<file path="src/rtl/aqp_handctrl_emu.sv">
// Hand-controller emulator: two cascaded 8-bit PISO shift registers ('165 style)
// presented on the serial controller port. Reader strobes arrive asynchronously
// and are synchronized into the clk domain before use. Also reports frame and
// link status for the host.
module aqp_handctrl_emu #(
  parameter int   SYNC_STAGES    = 2,
  parameter int   TIMEOUT_CYCLES = 16384,
  parameter logic FILL_BIT       = 1'b1
) (
  input  logic       clk,
  input  logic       reset,
  input  logic       hctrl_clk,
  input  logic       hctrl_load_n,
  output logic       hctrl_data,
  input  logic [7:0] hctrl1_in,
  input  logic [7:0] hctrl2_in,
  output logic       frame_strobe,
  output logic [7:0] frame_count,
  output logic       overrun,
  output logic       link_active
);

  localparam logic [15:0] TIMEOUT_LIM = 16'(TIMEOUT_CYCLES);
  localparam logic [4:0]  SHIFT_MAX   = 5'd17;
  localparam logic [4:0]  SHIFT_FULL  = 5'd16;

  logic [SYNC_STAGES-1:0] clk_sync_r;
  logic [SYNC_STAGES-1:0] load_sync_r;
  logic                   clk_prev_r;
  logic                   load_prev_r;
  logic                   clk_s;
  logic                   load_s;
  logic                   clk_rise_s;
  logic                   load_rise_s;
  logic                   load_fall_s;

  logic [15:0]            chain_r;
  logic [4:0]             shift_cnt_r;
  logic                   hctrl_data_r;
  logic                   overrun_r;
  logic                   frame_strobe_r;
  logic [7:0]             frame_count_r;
  logic                   link_active_r;
  logic [15:0]            timeout_cnt_r;
  logic [15:0]            timeout_next_s;

  // Synchronizers reset to the idle bus state (clock low, load released) so
  // leaving reset never looks like a load edge.
  always_ff @(posedge clk) begin
    if (reset) begin
      clk_sync_r  <= '0;
      load_sync_r <= '1;
      clk_prev_r  <= 1'b0;
      load_prev_r <= 1'b1;
    end else begin
      clk_sync_r  <= {clk_sync_r[SYNC_STAGES-2:0], hctrl_clk};
      load_sync_r <= {load_sync_r[SYNC_STAGES-2:0], hctrl_load_n};
      clk_prev_r  <= clk_s;
      load_prev_r <= load_s;
    end
  end

  // Edge detection on the synchronized strobes; saturating timeout increment.
  always_comb begin
    clk_s       = clk_sync_r[SYNC_STAGES-1];
    load_s      = load_sync_r[SYNC_STAGES-1];
    clk_rise_s  = clk_s & ~clk_prev_r;
    load_rise_s = load_s & ~load_prev_r;
    load_fall_s = ~load_s & load_prev_r;
    if (timeout_cnt_r == TIMEOUT_LIM) begin
      timeout_next_s = timeout_cnt_r;
    end else begin
      timeout_next_s = timeout_cnt_r + 16'd1;
    end
  end

  // Shift chain: level-sensitive parallel load has priority over a shift edge.
  always_ff @(posedge clk) begin
    if (reset) begin
      chain_r      <= 16'hFFFF;
      shift_cnt_r  <= 5'd0;
      overrun_r    <= 1'b0;
      hctrl_data_r <= 1'b1;
    end else begin
      hctrl_data_r <= chain_r[15];
      if (!load_s) begin
        chain_r     <= {hctrl2_in, hctrl1_in};
        shift_cnt_r <= 5'd0;
        overrun_r   <= 1'b0;
      end else if (clk_rise_s) begin
        chain_r <= {chain_r[14:0], FILL_BIT};
        if (shift_cnt_r == SHIFT_FULL) begin
          overrun_r <= 1'b1;
        end else begin
          overrun_r <= overrun_r;
        end
        if (shift_cnt_r != SHIFT_MAX) begin
          shift_cnt_r <= shift_cnt_r + 5'd1;
        end else begin
          shift_cnt_r <= shift_cnt_r;
        end
      end else begin
        chain_r     <= chain_r;
        shift_cnt_r <= shift_cnt_r;
        overrun_r   <= overrun_r;
      end
    end
  end

  // Frame bookkeeping: a completed load is the rising edge of the synced load_n.
  always_ff @(posedge clk) begin
    if (reset) begin
      frame_strobe_r <= 1'b0;
      frame_count_r  <= 8'd0;
    end else begin
      frame_strobe_r <= load_rise_s;
      if (load_rise_s) begin
        frame_count_r <= frame_count_r + 8'd1;
      end else begin
        frame_count_r <= frame_count_r;
      end
    end
  end

  // Link watchdog: restarted by each load start, drops after TIMEOUT_CYCLES.
  always_ff @(posedge clk) begin
    if (reset) begin
      link_active_r <= 1'b0;
      timeout_cnt_r <= 16'd0;
    end else if (load_fall_s) begin
      link_active_r <= 1'b1;
      timeout_cnt_r <= 16'd0;
    end else begin
      timeout_cnt_r <= timeout_next_s;
      if (timeout_next_s == TIMEOUT_LIM) begin
        link_active_r <= 1'b0;
      end else begin
        link_active_r <= link_active_r;
      end
    end
  end

  assign hctrl_data   = hctrl_data_r;
  assign frame_strobe = frame_strobe_r;
  assign frame_count  = frame_count_r;
  assign overrun      = overrun_r;
  assign link_active  = link_active_r;

endmodule

</file>
<file path="config.mk">
export PLATFORM = ihp-sg13g2
export DESIGN_NAME = aqp_handctrl_emu
export DESIGN_NICKNAME = d
export VERILOG_FILES = /design/src/rtl/aqp_handctrl_emu.sv
export SDC_FILE = /design/constraint.sdc
export NUM_CORES = 1
export LEC_CHECK = 0
export BUFFER_PORTS_ARGS = -buffer_cell sg13g2_buf_4
export CAP_MARGIN = 20
export CORE_MARGIN = 20
export CORE_UTILIZATION = 32
export DETAILED_ROUTE_END_ITERATION = 10
export SETUP_SLACK_MARGIN = 0.2
export SLEW_MARGIN = 5
export SYNTH_ARGS = -nofsm -noshare
export SYNTH_HDL_FRONTEND = slang
export SYNTH_SLANG_ARGS = --single-unit
</file>
<file path="constraint.sdc">
create_clock -name clk -period 1.6 [get_ports clk]
set_clock_uncertainty 0.1 [all_clocks]
set_input_delay 0.08 -clock clk [delete_from_list [all_inputs] [get_ports clk]]
set_output_delay 0.08 -clock clk [all_outputs]
set_load 0.02 [all_outputs]
</file>
==> results of run 1 <==
==> synth_stat cells <==
library cell,instances
nor2b_2,1
xnor2_1,12
a21oi_1,2
nor3_1,4
or2_1,4
tiehi,1
dfrbpq_1,55
a221oi_1,1
nand2b_1,3
nor2_2,1
nor3_2,1
nor2b_1,6
nand2_1,57
xor2_1,14
buf_2,1
nor2_1,35
nand3b_1,1
inv_1,6
nand3_1,23
mux2_1,1
buf_1,11
nand4_1,5
and4_1,3
and2_1,2
or3_1,1
nor4_1,6
o21ai_1,17
==> placed cells by master, fill, tap and decap left out, drive strengths merged <==
cell type    netlist  final
nand3b             1      1
nand4              5      5
or3                1      1
or2                4      4
nand2             57     57
mux2               1      1
dfrbpq            55     55
nand2b             3      3
dlygate4sd3        0     20
and4               3      3
nand3             23     23
buf               12     58
and2               2      2
a21oi              2      2
nor3               5      5
nor4               6      6
tiehi              1     55
nor2b              7      7
xor2              14     14
xnor2             12     12
o21ai             17     17
a221oi             1      1
nor2              36     36
inv                6      7
==> worst max-delay path, delay by kind of cell, from the launching register on <==
kind	cells	cell delay (ps)
AND/OR/NAND/NOR	4	670
flip-flops	1	230
XOR/XNOR	1	120
==> metal layers <==
layer   global-route usage (%)  up-vias
Metal5                       0        -
Metal2                    10.2      832
Metal1                       -     1135
Metal4                       0        0
Metal3                    6.44       13
==> power groups by stage <==
stage | sequential (uW) | combinational [uW] | clock, uW
floorplan | 1890 | 87.9 | 0
global placement | 1890 | 145 | 0
detailed placement | 1890 | 145 | 0
CTS | 1870 | 177 | 519
global route | 1870 | 199 | 555
finish | 1870 | 176 | 490
==> flip-flops by register name, indices dropped and copies added, names as in the netlist, 2 cells and up <==
| name | count |
|---|---|
| load_sync_r | 2 |
| timeout_cnt_r | 16 |
| shift_cnt_r | 5 |
| frame_count | 8 |
| chain_r | 16 |
| clk_sync_r | 2 |
==> metrics by stage <==
step / total power, uW / cells / hold slack, ps
floorplan: 1980 / 328 / 35.9
global placement: 2030 / 364 / 140
detailed placement: 2040 / 364 / 143
CTS: 2560 / 394 / 181
global route: 2620 / 395 / 197
finish: 2530 / 395 / 176
==> layout make-up <==
type                            instances  area [um^2]  share of cell area, %
Timing Repair Buffer                   69          914                   15.1
Inverter                                6         32.7                  0.541
Clock buffer                            9          131                   2.16
Multi-Input combinational cell        200         1860                   30.8
Clock inverter                          1         5.44                 0.0902
Sequential cell                        55         2690                   44.6
Tie cell                               55          399                   6.61
==> final timing paths <==
check / slack (ps) / depth (start not counted) / from / to
setup / recovery: 350 / 5 / load_sync_r[1] / frame_count[7]
hold / removal: 180 / 1 / clk_sync_r[0] / clk_sync_r[1]
setup reg to reg: 350 / 5 / load_sync_r[1] / frame_count[7]
hold reg to reg: 180 / 1 / clk_sync_r[0] / clk_sync_r[1]
==> repair_timing <==
| action | in CTS | in global routing |
|---|---|---|
| setup buffers | 0 | 1 |
| endpoints found under the setup margin | 0 | 2 |
| hold buffers | 20 | 0 |
| hold endpoints to repair | 21 | 0 |
==> cell families after synthesis <==
group           synth area share (%)
simple gates                    27.3
compound gates                  3.99
flops                           57.5
xor+xnor                        8.06
other cells                    0.155
buf+inv                         2.60
mux                            0.387
==> results_dict.tcl, run 1 <==
set metrics [dict create \
    ys_ff_latch 55 \
    end_kind "flop" \
    drcViolationCount 0 \
    final_util_pct 42.8 \
    power_per_cell_area_nw_per_um2 420 \
    tightest_slew_ps 279 \
    fp.dieW_um 161 \
    row_count 31 \
    area_growth_pct 28.9 \
    drv_fanout 0 \
    routed_via_density 5.01 \
    start_util_pct 33.2 \
    drive_above_1_share_pct 11.1 \
    dieArea_um2 25900 \
    yosys.area.top_type "dfrbpq_1" \
    max-vdd-ir-drop_uv 5270 \
    crit_chain "nor2b_2 > and4_1 > nand4_1 > xor2_1 > nor2_1" \
    worstPathMaxFanout 6 \
    diodes 0 \
    setup_tns_ps 0 \
    p_sw_share_pct 15.0 \
    power_frac_clock_pct 19.3 \
    htreeDepth 3 \
    slowest_stage "and4_1" \
    numPortBuffers 31 \
    status "finished clean" \
    pwr-share-seq_pct 73.7 \
    first_pass_iters 4 \
    ant_nets 0 \
    combPwrFrac_pct 7.0 \
    max_cap_violations 0 \
    fmax_mhz 799 \
    antenna_found_initial 0 \
    cts_tree "built" \
    path_class "reg -> reg" \
    routedWlPerCell_um 18.3 \
    period_minus_slack_ps 1250 \
    wl_metal2_mm 4.01 \
    routabilityCongestion 0.478 \
    worst_slack_ps 349 \
    seq_area_frac_synth_pct 57.5 \
    grt-ovfl-total 0 \
    hpwlAfterDp_mm 5.54 \
    maxSlewViolCount 0 \
    netlist.area_leader.share_pct 57.5 \
    rsz0062_at_grt "false" \
    placed_area_um2 5560 \
    final_area_um2 6040 \
    slew_headroom_pct 88.9 \
    clockBufferDepth 2 \
    setup_viol 0 \
    drtIter0Drc 52 \
    grt_pass1_vias 2136 \
    post_cts_resized 0 \
    arrival_ps 1260 \
    clock-sinks 55 \
    nFillCells 876 \
    clk-insertion-delay-late_ps 230 \
    worstPathRequired_ps 1610 \
    cts_root_buffer "buf_4" \
    leakage_uw 0.532 \
    n_tap_cell 0 \
    p_int_uw 2150 \
    critPathLaunchType "flop" \
    metal4_length_um 41 \
    synth_area_per_cell_um2 17.1 \
    cts_made_buffers 9 \
    grt_pass1_wl_mm 12.3 \
    dp_slack_ps 258 \
    ys_types 27 \
    vias 1980 \
    syn_area_um2 4680 \
    metal3_length_mm 3.16 \
    synth_cells 274 \
    cts.reportedPaths.clkPinSlew_ps 50 \
    hold_violations 0 \
    synth_area_leaders "dfrbpq_1 (58%), nand2_1 (8.8%), nor2_1 (5.4%)" \
    design.core.area_um2 14100 \
    top_layer_used "Metal4" \
    nNetsFinal 416 \
    die_h_um 161 \
    io_pins 32 \
    grt_usage_pct 4.05 \
    ys_warn_count 1 \
    critical_path.max_stage_delay_ps 250 \
    grt_max_degree 9 \
    hold_class "reg -> reg" \
    p_switching_uw 381 \
    finalCritPeriodShare_pct 78.2 \
    wl_mm 7.21 \
]
Note: power is estimated with default switching activity, not from simulation.
==> run 2, diff against run 1 <==
==> constraint.sdc (replaced) <==
create_clock -name clk -period 1.2 [get_ports clk]
set_clock_uncertainty 0.1 [all_clocks]
set_input_delay 0.06 -clock clk [delete_from_list [all_inputs] [get_ports clk]]
set_output_delay 0.06 -clock clk [all_outputs]
set_load 0.02 [all_outputs]
==> results_dict.tcl, run 2 (synthesized netlist as in run 1, its figures left out) <==
set metrics [dict create \
    status "finished clean" \
    routed_via_density 4.91 \
    whs_ps 26.3 \
    maxSlewViolCount 0 \
    max_cap_violations 0 \
    final_common_cell "tiehi" \
    hold_violations 0 \
    power_per_cell_area_nw_per_um2 534 \
    die_h_um 161 \
    critical_path.max_stage_delay_ps 220 \
    tightest_slew_ps 258 \
    drtIter0Drc 95 \
    combPwrFrac_pct 7.8 \
    worstPathRequired_ps 1230 \
    ant_nets 0 \
    first_pass_iters 4 \
    clock-sinks 55 \
    grt-ovfl-total 0 \
    fmax_mhz 860 \
    antenna_found_initial 0 \
    dieArea_um2 25900 \
    period_minus_slack_ps 1160 \
    end_kind "flop" \
    crit_chain "buf_1 > nor4_1 > and4_1 > a221oi_1 > or3_1" \
    dp.cells 380 \
    grt_pass1_wl_mm 12.5 \
    p_switching_uw 544 \
    clockBufferDepth 2 \
    final_cell_mix "tiehi (55), dfrbpq_1 (46), buf_4 (44), buf_1 (42), nand2_1 (41)" \
    drive_above_1_share_pct 21.4 \
    cpLargestDelayFamily "simple AND/OR/NAND/NOR gates" \
    nNetsFinal 450 \
    drcViolationCount 0 \
    cts_made_buffers 9 \
    critPathLaunchType "flop" \
    slew_headroom_pct 89.7 \
    max-vdd-ir-drop_uv 7440 \
    clk-insertion-delay-late_ps 240 \
    n_tap_cell 0 \
    drv_fanout 0 \
    finalCritPeriodShare_pct 96.9 \
    power_frac_clock_pct 20.9 \
    slowest_stage "and4_1" \
    pwr-share-seq_pct 71.3 \
    grt_usage_pct 4.17 \
    critical_path_buf_inv_count 1 \
    area_growth_pct 39.6 \
    io_pins 32 \
    arrival_ps 1190 \
    hpwlAfterDp_mm 5.64 \
    htreeDepth 3 \
    setup_viol 0 \
    final_util_pct 46.3 \
    path_class "reg -> reg" \
    leakage_uw 0.510 \
    stdcell_count 435 \
    grt_pass1_vias 2200 \
    vias 2138 \
    worstPathMaxFanout 5 \
    start_util_pct 33.2 \
    fp.dieW_um 161 \
    numPortBuffers 31 \
    routabilityCongestion 0.478 \
    grt_max_degree 9 \
    wl_mm 7.85 \
    p_int_uw 2950 \
    row_count 31 \
    routedWlPerCell_um 18.0 \
    cts_root_buffer "buf_4" \
    hold_class "in -> reg" \
    p_sw_share_pct 15.6 \
    cts.reportedPaths.clkPinSlew_ps 50 \
    cts_tree "built" \
    diodes 0 \
    design.core.area_um2 14100 \
    rsz0062_at_grt "true" \
]
run 2: cell count changes in the layout (fill, tap and decap cells not counted), moves of 3 or more:
cell	previous run	this run
buf_2	0	9
nor2_1	35	32
buf_1	17	42
nand2_2	0	16
dfrbpq_2	0	9
nor2_2	1	4
buf_4	41	44
nand2_1	57	41
dfrbpq_1	55	46
buf_8	0	4
run 2: final cells by class:
cell class / count / area [um^2]
clock inverters: 1 / 5.44
multi-input cells: 200 / 1960
repair buffers: 103 / 1260
clock buffers: 15 / 174
fillers: 839 / 7580
tie cells: 55 / 399
inverters: 6 / 32.7
flip-flops and latches: 55 / 2710
run 2: timing repair:
item / in CTS / in global routing
endpoints found under the hold margin: 19 / 0
setup buffers: 12 / 8
endpoints found under the setup margin: 34 / 41
gates resized for setup: 18 / 34
hold buffers: 19 / 0
pin swaps: 9 / 24
run 2: worst paths after layout:
path	from	end	slack, ps	cells after the start
max	timeout_cnt_r[8]	link_active	40	5
min	reset	frame_count[1]	30	3
max reg2reg	timeout_cnt_r[8]	link_active	40	5
min reg2reg	clk_sync_r[0]	clk_sync_r[1]	160	1
run 2: power groups by stage:
stage | clock (uW) | sequential (uW) | combinational [uW]
finish | 731 | 2490 | 271
global route | 843 | 2490 | 301
CTS | 774 | 2480 | 250
detailed placement | 0 | 2520 | 205
global placement | 0 | 2520 | 202
floorplan | 0 | 2520 | 122
run 2: layer usage:
metal   vias up  global-route usage, %  part of all wire [%]  wire, um
Metal5        -                      0                     0         0
Metal2      895                   10.9                    58      4570
Metal3       35                   6.31                    40      3100
Metal1     1208                      -                     -         -
Metal4        0                      0                   2.2       174
run 2: worst min-delay path, delay by kind of cell:
kind	cells	cell delay (ps)
buffers and inverters	2	210
and+or+nand+nor	1	60
run 2: stage by stage:
step           power, uW  worst slack (ps)  cell area [um^2]  setup TNS (ps)
2_1_floorplan       2640             -26.3              5130           -26.3
3_3_place_gp        2720              25.2              5700               0
3_5_place_dp        2720             -13.8              5700           -13.8
4_1_cts             3510              44.8              6320               0
5_1_grt             3630             -27.1              6540           -45.6
6_report            3490              36.9              6540               0
==> run 3, diff against run 2 <==
--- a/config.mk
+++ b/config.mk
@@ -5,11 +5,14 @@
 export SDC_FILE = /design/constraint.sdc
 export NUM_CORES = 1
 export LEC_CHECK = 0
+export ABC_AREA = 1
 export BUFFER_PORTS_ARGS = -buffer_cell sg13g2_buf_4
 export CAP_MARGIN = 20
 export CORE_MARGIN = 20
 export CORE_UTILIZATION = 32
 export DETAILED_ROUTE_END_ITERATION = 10
+export PLACE_DENSITY_LB_ADDON = 0.3
+export RECOVER_POWER = 25
 export SETUP_SLACK_MARGIN = 0.2
 export SLEW_MARGIN = 5
 export SYNTH_ARGS = -nofsm -noshare
==> results_dict.tcl, run 3 <==
set metrics [dict create \
    dp.cells 442 \
    synth_cells 297 \
    maxSlewViolCount 0 \
    diodes 0 \
    routabilityCongestion 0.498 \
    power_frac_clock_pct 21.6 \
    leakage_uw 0.486 \
    pwr-share-seq_pct 70.5 \
    status "finished, violations left" \
    final_common_cell "buf_1" \
    setup_viol 11 \
    slew_headroom_pct 91.6 \
    worstPathMaxFanout 4 \
    grt_pass1_wl_mm 14.5 \
    nNetsFinal 527 \
    max_cap_violations 0 \
    hold_class "reg -> reg" \
    routed_via_density 4.76 \
    end_kind "flop" \
    dieArea_um2 26200 \
    combPwrFrac_pct 7.9 \
    design.core.area_um2 14200 \
    syn_area_um2 4750 \
    stdcell_count 512 \
    ant_nets 0 \
    multi_input_comb_area_um2 1980 \
    period_minus_slack_ps 1580 \
    ys_types 22 \
    cts_root_buffer "buf_4" \
    clk-insertion-delay-late_ps 240 \
    violations "negative setup slack" \
    netlist.area_leader.share_pct 56.7 \
    fp.dieW_um 162 \
    reg2reg_to "link_active" \
    final_util_pct 50.1 \
    tightest_slew_ps 210 \
    final_cell_mix "buf_1 (94), tiehi (55), dfrbpq_1 (50), nor2_1 (43)" \
    regArea_um2 2700 \
    drtIter0Drc 98 \
    start_util_pct 33.4 \
    ys_ff_latch 55 \
    arrival_ps 1610 \
    hold_violations 0 \
    grt_max_degree 9 \
    numPortBuffers 31 \
    clock-sinks 55 \
    max-vdd-ir-drop_uv 10800 \
    top_layer_used "Metal4" \
    drv_fanout 0 \
    worstSetupEndpoint "link_active" \
    area_growth_pct 49.9 \
    first_pass_iters 4 \
    cts.reportedPaths.clkPinSlew_ps 60 \
    clockBufferDepth 2 \
    finalCritPeriodShare_pct 131 \
    path_class "reg -> reg" \
    io_pins 32 \
    metal4_length_um 78 \
    grt_usage_pct 4.73 \
    rrSetupSlack_ps -380 \
    reg2reg_depth 12 \
    worstPathRequired_ps 1230 \
    hpwlAfterDp_mm 6.23 \
    metal3_length_mm 3.50 \
    seq_area_frac_synth_pct 56.7 \
    worst_slack_ps -377 \
    htreeDepth 3 \
    n_tap_cell 0 \
    nFillCells 833 \
    yosys.area.top_type "dfrbpq_1" \
    whs_ps 169 \
    ys_warn_count 1 \
    p_sw_share_pct 15.9 \
    drcViolationCount 0 \
    p_int_uw 2930 \
    row_count 31 \
    cts_made_buffers 9 \
    fmax_mhz 634 \
    die_h_um 162 \
    p_switching_uw 553 \
    rsz0062_at_grt "true" \
    routedWlPerCell_um 17.4 \
    startpoint "timeout_cnt_r[2]" \
    synth_area_leaders "dfrbpq_1 (57%), nor2_1 (7.8%), o21ai_1 (6.3%)" \
    grt-ovfl-total 0 \
    vias 2437 \
    grt_pass1_vias 2557 \
    finalPower_uw 3480 \
    dp_slack_ps -366 \
    yosysMostFrequentCell "dfrbpq_1" \
    r2r_start "timeout_cnt_r[2]" \
    antenna_found_initial 0 \
    critPathLaunchType "flop" \
    power_per_cell_area_nw_per_um2 489 \
    wl_mm 8.92 \
    wl_metal2_mm 5.34 \
    drive_above_1_share_pct 22.1 \
    cts_tree "built" \
    synth_area_per_cell_um2 16.0 \
    ys.flop_type "dfrbpq_1" \
    synth_common_cells "dfrbpq_1 (55), nor2_1 (51), nand2_1 (35)" \
]
==> run 3: final cells by class <==
| type | instances | area share [%] |
|---|---|---|
| flip-flops and latches | 55 | 37.9 |
| multi-input cells | 203 | 27.8 |
| repair buffers | 154 | 23.5 |
| tie cells | 55 | 5.60 |
| inverters | 29 | 2.67 |
| clock buffers | 15 | 2.44 |
| clock inverters | 1 | 0.0764 |
==> run 3: metrics by stage <==
stage	cell area (um^2)	TNS, ps
after floorplan	5220	-638
after global placement	6130	-1330
after detailed placement	6130	-1580
after CTS	7030	-1730
after global routing	7130	-3320
final	7130	-1860
==> run 3: power groups by stage <==
| stage | combinational [uW] | clock, uW | sequential, uW |
|---|---|---|---|
| detailed placement | 193 | 0 | 2490 |
| global placement | 193 | 0 | 2490 |
| finish | 273 | 754 | 2460 |
| floorplan | 106 | 0 | 2490 |
| global route | 299 | 857 | 2450 |
| CTS | 257 | 795 | 2450 |
==> run 3: critical path: stages (launching register included) <==
cell      delay (ps)
dfrbpq_2         200
inv_1             40
nor3_2           130
nand4_1          130
buf_2            110
nor3_2            70
nand3_1          130
nor3_2           120
nand3_1          110
xnor2_1          120
nand3_1          110
nand2_2           50
a21oi_2           50
==> run 3: worst min-delay path by stage <==
stage / from / end / slack (ps) / cells after the start
after floorplan: reset / frame_count[0] / 20 / 1
after global placement: hctrl_clk / clk_sync_r[0] / 120 / 2
after detailed placement: hctrl_clk / clk_sync_r[0] / 120 / 2
after CTS: clk_sync_r[0] / clk_sync_r[1] / 170 / 1
after global routing: clk_sync_r[0] / clk_sync_r[1] / 180 / 1
final: clk_sync_r[0] / clk_sync_r[1] / 170 / 1
==> run 3: cell families after synthesis <==
logic type / synth area share, %
DFF: 56.7
AOI/OAI and AO/OA: 8.70
xor gates and xnor gates: 2.44
and+or+nand+nor: 27.3
other: 0.153
buffers and inverters: 4.77
==> run 3: metal layers <==
layer	vias to the layer above	GRT usage [%]
Metal1	1385	-
Metal2	1028	12.4
Metal3	24	7.13
Metal4	0	0
Metal5	-	0
==> run 3: repair_timing <==
item                       in CTS  in global routing
hold buffers                   19                  0
setup buffers                  31                  4
setup endpoints to repair      38                 45
hold endpoints to repair       21                  0
pin swaps                      18                 10
resized for setup              36                 26
